This run uses the ASAP7 PDK with modified .lib files. The gates' delay, capacitance and power values were changed, so the results differ from those of the original ASAP7. The other PDK files (.lef, .gds, wire RC) are unchanged.

===== src/rtl/pkt_arbiter_if.sv =====
// Queue-side bus of the packet arbiter: four input-queue heads with pop
// strobes, four output-queue write ports with their free flags.
// Each packet is 32 bits; the destination ID occupies bits [31:24].
interface pkt_arbiter_if;
    logic [3:0][31:0] pkt_in;
    logic [3:0]       pkt_in_avail;
    logic [3:0]       pop;
    logic [3:0]       out_free;
    logic [3:0][31:0] pkt_out;
    logic [3:0]       pkt_out_avail;

    // Arbiter side: consumes queue heads and drives the output writes.
    modport master (
        input  pkt_in,
        input  pkt_in_avail,
        output pop,
        input  out_free,
        output pkt_out,
        output pkt_out_avail
    );

    // Queue side: presents heads and free flags, receives pops and writes.
    modport slave (
        output pkt_in,
        output pkt_in_avail,
        input  pop,
        output out_free,
        input  pkt_out,
        input  pkt_out_avail
    );
endinterface


===== src/rtl/pkt_arbiter.sv =====
// Round-robin packet scheduler from four input queues to four output queues
// through a single staging register. A grant is only issued when the target
// output queue has space, so one blocked destination never stalls the rest.
module pkt_arbiter #(
    parameter bit ROUTERID = 1'b0
) (
    input  logic          clk,
    input  logic          rst,
    pkt_arbiter_if.master bus,
    output logic          busy,
    output logic [7:0]    stall_cnt
);

    logic [31:0] hold;
    logic [1:0]  hold_port;
    logic [1:0]  rr_ptr;

    logic        sending;
    logic        grant_ok;
    logic        grant_vld;
    logic        found;
    logic [1:0]  grant_idx;
    logic [3:0]  elig;
    logic [1:0]  in_port [4];

    // Destination ID to output port; the map differs per router position.
    function automatic logic [1:0] dport(input logic [7:0] dest_id);
        logic [1:0] p;
        if (ROUTERID == 1'b0) begin
            case (dest_id)
                8'd0:    p = 2'd0;
                8'd1:    p = 2'd2;
                8'd2:    p = 2'd3;
                default: p = 2'd1;
            endcase
        end else begin
            case (dest_id)
                8'd3:    p = 2'd0;
                8'd4:    p = 2'd1;
                8'd5:    p = 2'd2;
                default: p = 2'd3;
            endcase
        end
        return p;
    endfunction

    // Send condition and per-queue eligibility. The port being written this
    // cycle is excluded because its free flag does not yet reflect the write.
    always_comb begin
        // NOTE: every variable written here gets a value before any branch,
        // otherwise synthesis infers a latch to hold it.
        sending  = busy && bus.out_free[hold_port] && !rst;
        grant_ok = !rst && (!busy || sending);
        elig     = '0;
        for (int i = 0; i < 4; i++) begin
            in_port[i] = dport(bus.pkt_in[i][31:24]);
            elig[i]    = bus.pkt_in_avail[i] && bus.out_free[in_port[i]] &&
                         !(sending && (in_port[i] == hold_port));
        end
    end

    // Round-robin pick: first eligible queue starting at rr_ptr, wrapping.
    always_comb begin
        found     = 1'b0;
        grant_idx = rr_ptr;
        for (int k = 0; k < 4; k++) begin
            if (!found && elig[rr_ptr + 2'(k)]) begin
                found     = 1'b1;
                grant_idx = rr_ptr + 2'(k);
            end
        end
        grant_vld = found && grant_ok;
    end

    // Queue strobes: pop of the granted queue, write of the held packet.
    always_comb begin
        bus.pop           = '0;
        bus.pkt_out_avail = '0;
        bus.pkt_out       = '0;
        if (grant_vld) begin
            bus.pop[grant_idx] = 1'b1;
        end
        if (sending) begin
            bus.pkt_out_avail[hold_port] = 1'b1;
            bus.pkt_out[hold_port]       = hold;
        end
    end

    // Staging register, round-robin pointer and stall counter.
    always_ff @(posedge clk) begin
        // NOTE: state uses non-blocking assignments so every register samples
        // pre-edge values regardless of statement order.
        if (rst) begin
            // NOTE: the staging data is reset too, so a discarded packet
            // never reappears on pkt_out after reset.
            hold      <= '0;
            hold_port <= '0;
            busy      <= 1'b0;
            rr_ptr    <= '0;
            stall_cnt <= '0;
        end else begin
            if (grant_vld) begin
                hold      <= bus.pkt_in[grant_idx];
                hold_port <= in_port[grant_idx];
                busy      <= 1'b1;
                rr_ptr    <= grant_idx + 2'd1;
            end else if (sending) begin
                busy <= 1'b0;
            end

            if (sending) begin
                stall_cnt <= '0;
            end else if (busy && (stall_cnt != 8'hFF)) begin
                stall_cnt <= stall_cnt + 8'd1;
            end
        end
    end

endmodule


===== src/flat_wrapper.sv =====
// flat-port wrapper written by rule: the top's interface ports become plain ports
module pkt_arbiter_flat 
#(
    parameter bit ROUTERID = 1'b0
)
  (clk, rst, busy, stall_cnt, bus_pkt_in, bus_pkt_in_avail, bus_pop, bus_out_free, bus_pkt_out, bus_pkt_out_avail);
  pkt_arbiter_if bus_i ();
  input  logic clk;
  input  logic rst;
  output logic busy;
  output logic [7:0] stall_cnt;
  input wire logic [$bits(bus_i.pkt_in)-1:0] bus_pkt_in;
  input wire logic [$bits(bus_i.pkt_in_avail)-1:0] bus_pkt_in_avail;
  output wire logic [$bits(bus_i.pop)-1:0] bus_pop;
  input wire logic [$bits(bus_i.out_free)-1:0] bus_out_free;
  output wire logic [$bits(bus_i.pkt_out)-1:0] bus_pkt_out;
  output wire logic [$bits(bus_i.pkt_out_avail)-1:0] bus_pkt_out_avail;
  assign bus_i.pkt_in = bus_pkt_in;
  assign bus_i.pkt_in_avail = bus_pkt_in_avail;
  assign bus_pop = bus_i.pop;
  assign bus_i.out_free = bus_out_free;
  assign bus_pkt_out = bus_i.pkt_out;
  assign bus_pkt_out_avail = bus_i.pkt_out_avail;
  pkt_arbiter #(.ROUTERID(ROUTERID)) u_core (.clk(clk), .rst(rst), .bus(bus_i), .busy(busy), .stall_cnt(stall_cnt));
endmodule

===== config.mk =====
export PLATFORM = asap7
export DESIGN_NAME = pkt_arbiter_flat
export DESIGN_NICKNAME = d
export VERILOG_FILES = /design/src/rtl/pkt_arbiter_if.sv /design/src/rtl/pkt_arbiter.sv /design/src/flat_wrapper.sv
export SDC_FILE = /design/constraint.sdc
export NUM_CORES = 1
export LEC_CHECK = 0
export BC_NLDM_LIB_FILES = /design/modified/asap7sc7p5t_AO_RVT_FF_nldm_211120.lib /design/modified/asap7sc7p5t_INVBUF_RVT_FF_nldm_220122.lib /design/modified/asap7sc7p5t_OA_RVT_FF_nldm_211120.lib /design/modified/asap7sc7p5t_SIMPLE_RVT_FF_nldm_211120.lib /design/modified/asap7sc7p5t_SEQ_RVT_FF_nldm_220123.lib
export BUFFER_PORTS_ARGS = -buffer_cell BUFx2_ASAP7_75t_R
export CAP_MARGIN = 5
export CORE_MARGIN = 1
export CORE_UTILIZATION = 45
export CORNER = BC
export DETAILED_ROUTE_END_ITERATION = 7
export PLACE_DENSITY = 0.76
export SLEW_MARGIN = 20
export SYNTH_ARGS = -nofsm -noshare
export SYNTH_HDL_FRONTEND = slang
export SYNTH_SLANG_ARGS = --single-unit

===== constraint.sdc =====
# times in ps, capacitances in fF
create_clock -name clk -period 275 [get_ports clk]
set_input_delay 41.25 -clock clk [delete_from_list [all_inputs] [get_ports clk]]
set_output_delay 41.25 -clock clk [all_outputs]
set_load 5 [all_outputs]

===== asap7_excerpts/config.mk =====
# Excerpt of asap7/config.mk
# A value set with ?= is a default, which the design's own settings replace.
export DONT_USE_CELLS          = *x1p*_ASAP7* *xp*_ASAP7*
export DONT_USE_CELLS          += SDF* ICG*
export IO_PLACER_H             ?= M4
export IO_PLACER_V             ?= M5
export PLACE_DENSITY ?= 0.60
export MIN_ROUTING_LAYER       ?= M2
export MIN_CLK_ROUTING_LAYER   ?= M4
export MAX_ROUTING_LAYER       ?= M7

===== asap7_excerpts/tech.lef =====
# Excerpt of asap7/lef/asap7_tech_1x_201209.lef
LAYER M1
  TYPE ROUTING ;
  DIRECTION VERTICAL ;
  PITCH 0.036 ;
  WIDTH 0.018 ;
END M1
LAYER M2
  TYPE ROUTING ;
  DIRECTION HORIZONTAL ;
  WIDTH 0.018 ;
  PITCH 0.045 0.036 ;
END M2
LAYER M3
  TYPE ROUTING ;
  DIRECTION VERTICAL ;
  PITCH 0.036 ;
  WIDTH 0.018 ;
END M3
LAYER M4
  TYPE ROUTING ;
  DIRECTION HORIZONTAL ;
  PITCH 0.048 ;
  WIDTH 0.024 ;
END M4
LAYER M5
  TYPE ROUTING ;
  DIRECTION VERTICAL ;
  PITCH 0.048 ;
  WIDTH 0.024 ;
END M5
LAYER M6
  TYPE ROUTING ;
  DIRECTION HORIZONTAL ;
  PITCH 0.064 ;
  WIDTH 0.032 ;
END M6
LAYER M7
  TYPE ROUTING ;
  DIRECTION VERTICAL ;
  PITCH 0.064 ;
  WIDTH 0.032 ;
  TYPE ROUTING ;
  DIRECTION VERTICAL ;
END M7
# Excerpt of asap7/lef/asap7sc7p5t_28_R_1x_220121a.lef
SITE asap7sc7p5t
  CLASS CORE ;
  SIZE 0.054 BY 0.270 ;
END asap7sc7p5t

===== asap7_excerpts/setRC.tcl =====
# Excerpt of asap7/setRC.tcl
# kohm/um and fF/um, for estimates until the routed wires are extracted.
set_layer_rc -layer M2 -resistance 4.62311E-02 -capacitance 1.84542E-01
set_layer_rc -layer M3 -resistance 3.63251E-02 -capacitance 1.53955E-01
set_layer_rc -layer M4 -resistance 2.03083E-02 -capacitance 1.89434E-01
set_layer_rc -layer M5 -resistance 1.93005E-02 -capacitance 1.71593E-01
set_layer_rc -layer M6 -resistance 1.18619E-02 -capacitance 1.76146E-01
set_layer_rc -layer M7 -resistance 1.25311E-02 -capacitance 1.47030E-01
set_wire_rc -signal -resistance 3.23151E-02 -capacitance 1.73323E-01
set_wire_rc -clock -resistance 5.13971E-02 -capacitance 1.44549E-01

===== asap7_excerpts/modified/cells.lib =====
/* modified .lib (not the original values) */
/* An excerpt, not the whole library; the values are the modified ones that the flow read. Cells:
   for some kinds of gate, the type with the most instances after synthesis. Some cells of the worst
   setup path after synthesis are included. Delay tables are given for some arcs of that path, cut
   to the rows and columns near its slews and loads. Of an arc's conditions, only those that set its
   delay on the path are kept. The other tables are samples, cut to their first index points. All
   files have the units and conditions of the first. Other cells, attributes and tables are omitted.
   */
/* /design/modified/asap7sc7p5t_AO_RVT_FF_nldm_211120.lib (modified) */
library (asap7sc7p5t_AO_RVT_FF_nldm_211120) {
  delay_model : table_lookup;
  capacitive_load_unit (1,ff);
  leakage_power_unit : "1pW";
  time_unit : "1ps";
  voltage_unit : "1V";
  nom_voltage : 0.77;
  lu_table_template (delay_template_7x7_x1) {
    variable_1 : input_net_transition;
    variable_2 : total_output_net_capacitance;
  }
  cell (AO21x1_ASAP7_75t_R) {
    area : 0.08748;
    leakage_power () {
      value : 39.3672;
    }
    pin (Y) {
      direction : output;
      function : "(A1 * A2) + (B)";
    }
    pin (A1) {
      direction : input;
      capacitance : 0.576607;
    }
    pin (A2) {
      direction : input;
      capacitance : 0.589781;
    }
    pin (B) {
      direction : input;
      capacitance : 0.590051;
    }
  }
  cell (AOI221x1_ASAP7_75t_R) {
    area : 0.20412;
    pin (Y) {
      direction : output;
      function : "(!A1 * !B1 * !C) + (!A1 * !B2 * !C) + (!A2 * !B1 * !C) + (!A2 * !B2 * !C)";
      timing () {
        related_pin : "A1";
        timing_sense : negative_unate;
        timing_type : combinational;
        when : "(A2 * !B1 * !B2 * !C)";
        cell_fall (delay_template_7x7_x1) {
          index_1 ("20, 40");
          index_2 ("2.88, 5.76");
          values ( \
            "19.2572, 27.8961", \
            "23.5995, 32.3316" \
          );
        }
      }
    }
    pin (A1) {
      direction : input;
      capacitance : 0.907367;
    }
    pin (A2) {
      direction : input;
      capacitance : 0.864629;
    }
    pin (B1) {
      direction : input;
      capacitance : 0.909594;
    }
    pin (B2) {
      direction : input;
      capacitance : 0.871594;
    }
    pin (C) {
      direction : input;
      capacitance : 0.886607;
    }
  }
}
/* /design/modified/asap7sc7p5t_INVBUF_RVT_FF_nldm_220122.lib (modified) */
library (asap7sc7p5t_INVBUF_RVT_FF_nldm_211120) {
  lu_table_template (delay_template_7x7_x1) {
    variable_1 : input_net_transition;
    variable_2 : total_output_net_capacitance;
  }
  cell (BUFx2_ASAP7_75t_R) {
    area : 0.0729;
    leakage_power () {
      value : 47.8382;
    }
    pin (Y) {
      direction : output;
      function : "A";
    }
    pin (A) {
      direction : input;
      capacitance : 0.68091;
    }
  }
  cell (BUFx6f_ASAP7_75t_R) {
    area : 0.1458;
    pin (Y) {
      direction : output;
      function : "A";
      timing () {
        related_pin : "A";
        timing_sense : positive_unate;
        timing_type : combinational;
        cell_fall (delay_template_7x7_x1) {
          index_1 ("5, 10, 20, 40, 80");
          index_2 ("2.88, 5.76, 11.52");
          values ( \
            "11.1956, 12.7613, 15.3924", \
            "12.8305, 14.3847, 17.0352", \
            "15.783, 17.3613, 19.9632", \
            "20.0205, 21.6864, 24.409", \
            "25.9644, 27.776, 30.704" \
          );
        }
      }
    }
    pin (A) {
      direction : input;
      capacitance : 1.57313;
    }
  }
  cell (INVx1_ASAP7_75t_R) {
    area : 0.04374;
    leakage_power () {
      value : 28.7023;
    }
    pin (Y) {
      direction : output;
      function : "!A";
      timing () {
        related_pin : "A";
        timing_sense : negative_unate;
        timing_type : combinational;
        cell_rise (delay_template_7x7_x1) {
          index_1 ("5, 10, 20");
          index_2 ("0.72, 1.44, 2.88");
          values ( \
            "3.75808, 5.18704, 7.98518", \
            "4.82754, 6.40386, 9.18939", \
            "6.34103, 8.43486, 11.7342" \
          );
        }
      }
    }
    pin (A) {
      direction : input;
      capacitance : 0.656367;
    }
  }
}
/* /design/modified/asap7sc7p5t_OA_RVT_FF_nldm_211120.lib (modified) */
library (asap7sc7p5t_OA_RVT_FF_nldm_211120) {
  lu_table_template (delay_template_7x7_x1) {
    variable_1 : input_net_transition;
    variable_2 : total_output_net_capacitance;
  }
  power_lut_template (power_template_7x7_x1) {
    variable_1 : input_transition_time;
    variable_2 : total_output_net_capacitance;
  }
  cell (OA211x2_ASAP7_75t_R) {
    area : 0.11664;
    pin (Y) {
      direction : output;
      function : "(A1 * B * C) + (A2 * B * C)";
      timing () {
        related_pin : "A1";
        timing_sense : positive_unate;
        timing_type : combinational;
        cell_fall (delay_template_7x7_x1) {
          index_1 ("5, 10");
          index_2 ("1.44, 2.88");
          values ( \
            "14.0768, 15.8309", \
            "14.7307, 16.4932" \
          );
        }
      }
    }
    pin (A1) {
      direction : input;
      capacitance : 0.589871;
    }
    pin (A2) {
      direction : input;
      capacitance : 0.621757;
    }
    pin (B) {
      direction : input;
      capacitance : 0.476349;
    }
    pin (C) {
      direction : input;
      capacitance : 0.487514;
    }
  }
  cell (OA21x2_ASAP7_75t_R) {
    area : 0.10206;
    leakage_power () {
      value : 58.0126;
    }
    pin (Y) {
      direction : output;
      function : "(A1 * B) + (A2 * B)";
      internal_power () {
        related_pin : "B";
        when : "(!A1 * A2)";
        rise_power (power_template_7x7_x1) {
          index_1 ("5, 10, 20");
          index_2 ("1.44, 2.88, 5.76");
          values ( \
            "0.119394, 0.124919, 0.131076", \
            "0.11615, 0.121308, 0.127793", \
            "0.113534, 0.117226, 0.1195" \
          );
        }
      }
    }
    pin (A1) {
      direction : input;
      capacitance : 0.674009;
    }
    pin (A2) {
      direction : input;
      capacitance : 0.706854;
    }
    pin (B) {
      direction : input;
      capacitance : 0.69359;
    }
  }
}
/* /design/modified/asap7sc7p5t_SIMPLE_RVT_FF_nldm_211120.lib (modified) */
library (asap7sc7p5t_SIMPLE_RVT_FF_nldm_250407) {
  lu_table_template (delay_template_7x7) {
    variable_1 : input_net_transition;
    variable_2 : total_output_net_capacitance;
  }
  power_lut_template (power_template_7x7) {
    variable_1 : input_transition_time;
    variable_2 : total_output_net_capacitance;
  }
  cell (AND3x1_ASAP7_75t_R) {
    area : 0.08748;
    cell_leakage_power : 39.3342;
    leakage_power () {
      value : 39.3342;
    }
    pin (Y) {
      direction : output;
      function : "(A * B * C)";
      timing () {
        related_pin : "A";
        timing_sense : positive_unate;
        timing_type : combinational;
        cell_rise (delay_template_7x7) {
          index_1 ("5, 10");
          index_2 ("1.44, 2.88, 5.76, 11.52");
          values ( \
            "16.4036, 20.3195, 27.3542, 40.7752", \
            "17.5157, 21.4255, 28.4713, 41.9016" \
          );
        }
      }
    }
    pin (A) {
      direction : input;
      capacitance : 0.58799;
    }
    pin (B) {
      direction : input;
      capacitance : 0.551202;
    }
    pin (C) {
      direction : input;
      capacitance : 0.580875;
    }
  }
  cell (NAND2x1_ASAP7_75t_R) {
    area : 0.08748;
    cell_leakage_power : 53.3066;
    leakage_power () {
      value : 53.3066;
    }
    pin (Y) {
      direction : output;
      function : "(!A) + (!B)";
      timing () {
        related_pin : "A";
        timing_sense : negative_unate;
        timing_type : combinational;
        cell_rise (delay_template_7x7) {
          index_1 ("40, 80");
          index_2 ("2.88, 5.76, 11.52");
          values ( \
            "20.1526, 27.1269, 39.4762", \
            "27.2623, 36.3822, 50.855" \
          );
        }
      }
    }
    pin (A) {
      direction : input;
      capacitance : 1.39188;
    }
    pin (B) {
      direction : input;
      capacitance : 1.39391;
    }
  }
  cell (NOR2x1_ASAP7_75t_R) {
    area : 0.08748;
    cell_leakage_power : 43.1205;
    leakage_power () {
      value : 43.1205;
    }
    pin (Y) {
      direction : output;
      function : "(!A * !B)";
      timing () {
        related_pin : "A";
        timing_sense : negative_unate;
        timing_type : combinational;
        cell_rise (delay_template_7x7) {
          index_1 ("5, 10, 20");
          index_2 ("0.72, 1.44");
          values ( \
            "4.53052, 5.7919", \
            "5.3443, 6.64594", \
            "6.39271, 7.94462" \
          );
        }
      }
      internal_power () {
        related_pin : "B";
        rise_power (power_template_7x7) {
          index_1 ("5, 10, 20");
          index_2 ("0.72, 1.44");
          values ( \
            "0.466222, 0.476996", \
            "0.454242, 0.463178", \
            "0.452126, 0.456659" \
          );
        }
      }
    }
    pin (A) {
      direction : input;
      capacitance : 1.3618;
    }
    pin (B) {
      direction : input;
      capacitance : 1.38024;
    }
  }
  cell (OR4x1_ASAP7_75t_R) {
    area : 0.10206;
    cell_leakage_power : 64.1927;
    leakage_power () {
      value : 64.1927;
    }
    pin (Y) {
      direction : output;
      function : "(A) + (B) + (C) + (D)";
      timing () {
        related_pin : "D";
        timing_sense : positive_unate;
        timing_type : combinational;
        cell_fall (delay_template_7x7) {
          index_1 ("5, 10");
          index_2 ("1.44, 2.88, 5.76");
          values ( \
            "19.565, 22.8128, 28.2801", \
            "20.1121, 23.3565, 28.8233" \
          );
        }
      }
    }
    pin (A) {
      direction : input;
      capacitance : 0.591237;
    }
    pin (B) {
      direction : input;
      capacitance : 0.552281;
    }
    pin (C) {
      direction : input;
      capacitance : 0.551101;
    }
    pin (D) {
      direction : input;
      capacitance : 0.567399;
    }
  }
  cell (XNOR2x2_ASAP7_75t_R) {
    area : 0.16038;
    cell_leakage_power : 87.9881;
    leakage_power () {
      value : 87.9881;
    }
    pin (Y) {
      direction : output;
      function : "(A * B) + (!A * !B)";
      timing () {
        related_pin : "A";
        timing_sense : non_unate;
        timing_type : combinational;
        cell_rise (delay_template_7x7) {
          index_1 ("5, 10");
          index_2 ("1.44, 2.88, 5.76");
          values ( \
            "21.15, 23.4628, 27.615", \
            "22.3285, 24.6468, 28.7948" \
          );
        }
      }
    }
    pin (A) {
      direction : input;
      capacitance : 0.963194;
    }
    pin (B) {
      direction : input;
      capacitance : 0.902763;
    }
  }
}
/* /design/modified/asap7sc7p5t_SEQ_RVT_FF_nldm_220123.lib (modified) */
library (asap7sc7p5t_SEQ_RVT_FF_nldm_220123) {
  lu_table_template (delay_template_7x7) {
    variable_1 : input_net_transition;
    variable_2 : total_output_net_capacitance;
  }
  power_lut_template (passive_power_template_7x1) {
    variable_1 : input_transition_time;
  }
  cell (DFFHQNx1_ASAP7_75t_R) {
    area : 0.2916;
    leakage_power () {
      value : 82.8839;
    }
    pin (QN) {
      direction : output;
      function : "IQN";
      timing () {
        related_pin : "CLK";
        timing_sense : non_unate;
        timing_type : rising_edge;
        cell_fall (delay_template_7x7) {
          index_1 ("5, 10");
          index_2 ("1.44, 2.88, 5.76");
          values ( \
            "23.2629, 27.0176, 32.7766", \
            "24.2561, 28.0117, 33.7701" \
          );
        }
      }
    }
    pin (CLK) {
      direction : input;
      capacitance : 0.600311;
      internal_power () {
        when : "(!D * !QN)";
        fall_power (passive_power_template_7x1) {
          index_1 ("5, 10, 20");
          values ( \
            "0.47446, 0.47063, 0.467221" \
          );
        }
      }
    }
    pin (D) {
      direction : input;
      capacitance : 0.714552;
    }
    ff (IQN,IQNN) {
      clocked_on : "CLK";
      next_state : "!D";
    }
  }
}

The following results are with the modified .lib, not the original.
Word-level counts from Yosys, hierarchy flattened
Index checks and enable logic that the tools add are counted.

Reductions and logical operators: 38. Equal/unequal tests: 13. $lt $le $gt $ge: 13. Multiplexer cells: 45. Bitwise gates (word level): 2. Add/subtract/negate cells: 5.

Operators by type and width (count): 128-bit bitwise AND (1); 128-bit 2-to-1 mux (1); 32-bit binary-select mux with 2-bit select (1); 32-bit demux with 2-bit select (1); 32-bit 2-to-1 mux (2); 8-bit by 1-bit == test with 1-bit output, second input constant (4); 8-bit by 2-bit == test with 1-bit output, second input constant (4); 8-bit logical NOT (4); 2-bit by 3-bit < comparator with 1-bit output, second input constant (10); 2-bit one-hot mux with 3 select lines (4); 1-bit logical AND (22); 1-bit binary-select mux with 2-bit select (9); 1-bit 2-to-1 mux (17); 2-bit 2-to-1 mux (5); 1-bit logical NOT (9); 8-bit by 1-bit adder with 8-bit output, second input constant (1); 2-bit == test (4); 4-bit 2-to-1 mux (2); 8-bit inequality test, second input constant (1); 2-bit by 1-bit adder with 2-bit output, second input constant (2); 2-bit adder, second input constant (2); 2-bit binary-select mux with 2-bit select (1); 1-bit demux with 2-bit select (2); 2-bit by 1-bit >= comparator with 1-bit output, second input constant (2); other kinds (5) (5).

Output and inout bits: 145. Logic and storage cells: 121. Register bits after elaboration: 45. Input bits: 138.

Depth between registers and ports, before layout
Depth in word-level cells: 24. Depth in mapped cells: 12. Mapped depth without buffers: 9.

Least setup slack after synthesis
No wires, ideal clock.

Path kind: reg-to-output. Start point: reg u_core.hold_port[0]. End point: out bus_pop[0]. Setup slack: 3.3 ps. Cell stages (with the launch flop): 11. Arrival: 230.4 ps. Data required time: 233.8 ps. Path buffers: 3. Path through: DFFHQNx1 BUFx6f OA211x2 OR4x1 BUFx6f AO21x2 AOI22x1 AOI221x1 NAND2x1 BUFx6f AND3x1.

Longest elaborated chain between the ends: 24. Elaborated cells on any way between the ends: 50. Classes of those cells: order compare: 2; eq/ne: 4; mux: 20; reduce/logical: 24.

RTL lines: start: declaration (RTL line pkt_arbiter.sv:15) `logic [1:0] hold_port;`; start signal: assignment (RTL line pkt_arbiter.sv:104) `hold_port <= in_port[grant_idx];`; 1-bit binary-select mux with 2-bit select (RTL line pkt_arbiter.sv:52) `sending = busy && bus.out_free[hold_port] && !rst;`; 1-bit 2-to-1 mux (implied by the code) (RTL line pkt_arbiter.sv:52); 1-bit logical AND (2 in a row) (RTL line pkt_arbiter.sv:52); 1-bit logical AND (RTL line pkt_arbiter.sv:58) `!(sending && (in_port[i] == hold_port));`; 1-bit logical NOT (RTL line pkt_arbiter.sv:58); 1-bit logical AND (RTL line pkt_arbiter.sv:57) `elig[i] = bus.pkt_in_avail[i] && bus.out_free[in_port[i]] &&`; 1-bit binary-select mux with 2-bit select (RTL line pkt_arbiter.sv:67) `if (!found && elig[rr_ptr + 2'(k)]) begin`; 1-bit 2-to-1 mux (implied by the code) (RTL line pkt_arbiter.sv:67); [... 7 more ...]; 1-bit logical NOT (RTL line pkt_arbiter.sv:67); 1-bit logical AND (RTL line pkt_arbiter.sv:67); 2-bit 2-to-1 mux (RTL line pkt_arbiter.sv:67); 2-bit by 3-bit < comparator with 1-bit output (implied by the code) / 2-bit by 1-bit >= comparator with 1-bit output (equally long branches) (RTL line pkt_arbiter.sv:81) `bus.pop[grant_idx] = 1'b1;`; 1-bit logical AND (implied by the code) (RTL line pkt_arbiter.sv:81); 1-bit 2-to-1 mux (implied by the code) (RTL line pkt_arbiter.sv:81); 1-bit demux with 2-bit select (RTL line pkt_arbiter.sv:81); 4-bit 2-to-1 mux * (RTL line pkt_arbiter.sv:80) `if (grant_vld) begin`; end: declaration (RTL line flat_wrapper.sv:14) `output wire logic [$bits(bus_i.pop)-1:0] bus_pop;`.

Every way passes the cells marked *; elsewhere a longest branch is shown, timed or not. The select of a mux whose other input is x is not followed.

Final worst setup path
Ends and elaborated chain as after synthesis.

Cells and area after synthesis, for the excerpt's cell types
Cells by type: NOR2x1 (count 133, area 11.635 um^2); AND3x1 (count 76, area 6.648 um^2); OA21x2 (count 75, area 7.654 um^2); INVx1 (count 60, area 2.624 um^2); DFFHQNx1 (count 45, area 13.122 um^2); AO21x1 (count 43, area 3.762 um^2); BUFx2 (count 42, area 3.062 um^2); OR4x1 (count 19, area 1.939 um^2); NAND2x1 (count 16, area 1.400 um^2); BUFx6f (count 9, area 1.312 um^2); OA211x2 (count 8, area 0.933 um^2); XNOR2x2 (count 3, area 0.481 um^2); AOI221x1 (count 2, area 0.408 um^2); types not in the excerpt (23) (count 113, area 14.478 um^2); total (count 644, area 69.459 um^2).

Slew, load and delay along the worst setup path after synthesis
No wires, ideal clock.

Path kind: reg-to-output. Clock arrival at the launching flip-flop: 0.0 ps.

Arcs: DFFHQNx1 (pins CLK to QN, edges rise to fall, slew at the input 0.0 ps, load capacitance 4.27 fF, cell delay 28.8 ps); BUFx6f (pins A to Y, edges fall to fall, slew at the input 20.3 ps, load capacitance 6.56 fF, cell delay 17.8 ps); OA211x2 (pins A1 to Y, edges fall to fall, slew at the input 9.0 ps, load capacitance 1.85 fF, cell delay 15.1 ps); OR4x1 (pins D to Y, edges fall to fall, slew at the input 7.8 ps, load capacitance 1.57 fF, cell delay 20.2 ps); BUFx6f (pins A to Y, edges fall to fall, slew at the input 9.9 ps, load capacitance 5.70 fF, cell delay 14.3 ps); AO21x2 (pins B to Y, edges fall to fall, slew at the input 7.9 ps, load capacitance 4.04 fF, cell delay 17.0 ps); AOI22x1 (pins A2 to Y, edges fall to rise, slew at the input 10.7 ps, load capacitance 3.61 fF, cell delay 13.0 ps); AOI221x1 (pins A1 to Y, edges rise to fall, slew at the input 21.3 ps, load capacitance 4.96 fF, cell delay 25.8 ps); NAND2x1 (pins A to Y, edges fall to rise, slew at the input 41.5 ps, load capacitance 7.67 fF, cell delay 31.6 ps); BUFx6f (pins A to Y, edges rise to rise, slew at the input 44.6 ps, load capacitance 5.89 fF, cell delay 20.3 ps); AND3x1 (pins A to Y, edges rise to rise, slew at the input 10.0 ps, load capacitance 5.00 fF, cell delay 26.6 ps).

Arrival: 230.4 ps. Data required time: 233.8 ps. Setup slack: 3.3 ps.

The following results are with the modified .lib, not the original.
==> out/metrics.csv <==
metric,value,unit
vias in the first global route,6340,
Lkg Pwr,0.0357,uW
non-filler instance count after layout,1005,
Layout area overhead,34.1,%
Clock transition at path regs,20,ps
first-pass GRT wire length,3.32,mm
DP Cell Count,978,
Multi-input gate area,49.5,um^2
reg2reg end,u_core.hold[22],
Synth cell types,36,
Yosys top cell area share,18.9,%
full die area,208,um^2
Global Route Usage Sum,12.2,%
ANT nets after route,0,
DRC violation count after routing,0,
"Top FF cell, synth",DFFHQNx1,
post-layout min period,286,ps
VDD IR max,2.90,mV
CTS max path bufs,2,
"Hold Vio Cnt, Final",0,
Critical Path Sink Type,output port,
"Seq/Total Area, Yosys",18.9,%
Worst R2R Path Depth,13,
share of cells above drive strength 1,52.6,%
Initial Utilization,46.2,%
Worst Setup Start Kind,register,
Avg Synthesized Cell Area,0.108,um^2
Async SR Flop Fraction,0,%
origin of the critical flop-to-flop path,u_core.hold_port[0],
"worst slack, placed",6.68,ps
hold slack,22.8,ps
Synth Instances,644,
FP Rows,45,
via count,7076,
biggest area consumer among synthesized cells,DFFHQNx1,
"Net Count, Synth",782,
Tcrit/Tclk final,104,%
largest net degree at the start of global routing,38,
Min-Delay Path Class,input pin to register,
final WL,2.24,mm
# diodes,0,
Crit path arrival time,245,ps
post-route worst setup slack,-10.8,ps
FILL cells,870,
final setup vio count,16,
core area,150,um^2
clk root buf,BUFx4,
Area contributors post-synth,"DFFHQNx1, NOR2x1, OA21x2, AND3x1, AO221x2",
failing checks,setup timing,
type of the worst setup path,register to output port,
CTS hold repair buffers,0,
PortBufs,282,
Fin Clk Skew,2.87,ps
max_slew headroom,67.7,%
Initial DRC Count,199,
gp weighted congestion,0.556,
Power Total,823,uW
PwrDens,8840,mW/mm^2
post-synthesis instance area,69.5,um^2
nets@finish,1052,
Reg area,13.2,um^2
Slew Limit Fails,0,
Die Wd,14.4,um
synthesized flop and latch total,45,
TritonCTS clock tree,done,
Max-Cap Viols,0,
most frequent cells in the layout,"BUFx2, NOR2x1, AND3x1, OA21x2, BUFx3",
Slew @ Worst Pin,103,ps
worst skew pair latency,42,ps
top-level I/O count,283,
drt first pass iters,4,
Syn. warnings,1,
Critical Path RT,234,ps
Die H,14.4,um
R2R setup slack,6,ps
vias per cell,7.04,
Max Fclk,3500,MHz
Max H-tree Level,2,
"commonest non-fill, non-tap cell in the layout",BUFx2,
total congestion overflow,0,
"critical path fanouts, max",6,
timing endpoint of the critical path,bus_pop[0],
post-DP HPWL,1.73,mm
status,"complete, but fails checks",
Sink Count,45,
DR WL/cell,2.23,um
CP Launch Point,u_core.hold_port[0],
unrepaired setup endpoints after global routing,true,
Hold Path Depth,3,
number of buffers created by CTS,5,
-- metrics by stage --
| step | area [um^2] | utilization (%) | TNS, ps |
|---|---|---|---|
| final | 93.1 | 62.0 | -57.9 |
| after global routing | 93.1 | 62.0 | -171 |
| after CTS | 92.1 | 61.3 | -21.9 |
| after detailed placement | 89.5 | 59.6 | 0 |
| after global placement | 89.5 | 59.6 | 0 |
| after floorplan | 69.5 | - | 0 |
-- where the power goes --
part	internal (uW)	leakage [uW]	switching, uW
clock network	26.6	0.000252	87.5
registers	208	0.00405	102
logic	170	0.0314	229
total	404	0.0357	419
-- flip-flops by register name (all words and copies together) (netlist names) --
name	count
u_core.hold	32
u_core.rr_ptr	2
u_core.stall_cnt	8
u_core.hold_port	2
u_core.busy	1
-- critical path, cell delays in order, from the launching register on --
cell and delay (ps):
DFFHQNx2 30, BUFx6f 14, NAND2x1 5, OA211x2 17, OR4x2 27, AO21x2 19
AO33x2 23, AO221x1 21, NOR2x1 9, AND3x1 18, BUFx3 16
-- layer usage --
layer	wire [um]	track usage, %	vias to the layer above
M7	0	0	-
M6	0	0	0
M5	148	5.29	0
M4	314	4.34	141
M3	1000	23.1	588
M2	777	27.1	3556
M1	-	-	2791
-- cells in the mapped netlist, types with 8 or more instances --
master	n
BUFx6f	9
BUFx2	42
OA211x2	8
OR2x2	15
NAND2x1	16
OA21x2	75
AO221x1	8
DFFHQNx1	45
NOR2x1	133
INVx1	60
AND3x1	76
AO21x1	43
OR4x1	19
OR3x1	19
AO221x2	29
-- layout make-up --
type,count,share of cell area [%]
Inverter,60,2.83
Timing Repair Buffer,315,26.4
Clock inverter,3,0.141
Multi-Input combinational cell,487,53.2
Clock buffer,5,0.548
Sequential cell,45,14.1
Tap cell,90,2.82
-- cells by family after synthesis --
family	count (synthesis)	share of synthesized area, %
buffers and inverters	114	10.5
AND/OR/NAND/NOR	293	37.8
XOR/XNOR	5	1.18
flip-flops	45	18.9
AO/OA/AOI/OAI	187	31.7
-- worst min path at each step --
stage	start	endpoint	slack, ps
after detailed placement	u_core.stall_cnt[5]	u_core.stall_cnt[5]	35
after CTS	bus_pkt_in[0]	u_core.hold[0]	22
after floorplan	u_core.busy	u_core.stall_cnt[7]	33
after global routing	bus_pkt_in[3]	u_core.hold[3]	21
final	bus_pkt_in[0]	u_core.hold[0]	23
after global placement	u_core.stall_cnt[5]	u_core.stall_cnt[5]	34
-- what timing repair did --
action / 4_1_cts / 5_1_grt
setup buffers: 14 / 3
setup endpoints to repair: 4 / 95
gates resized for setup: 36 / 28
pin swaps: 15 / 6
gates cloned: 0 / 2
Power figures use the tool's default switching activity.
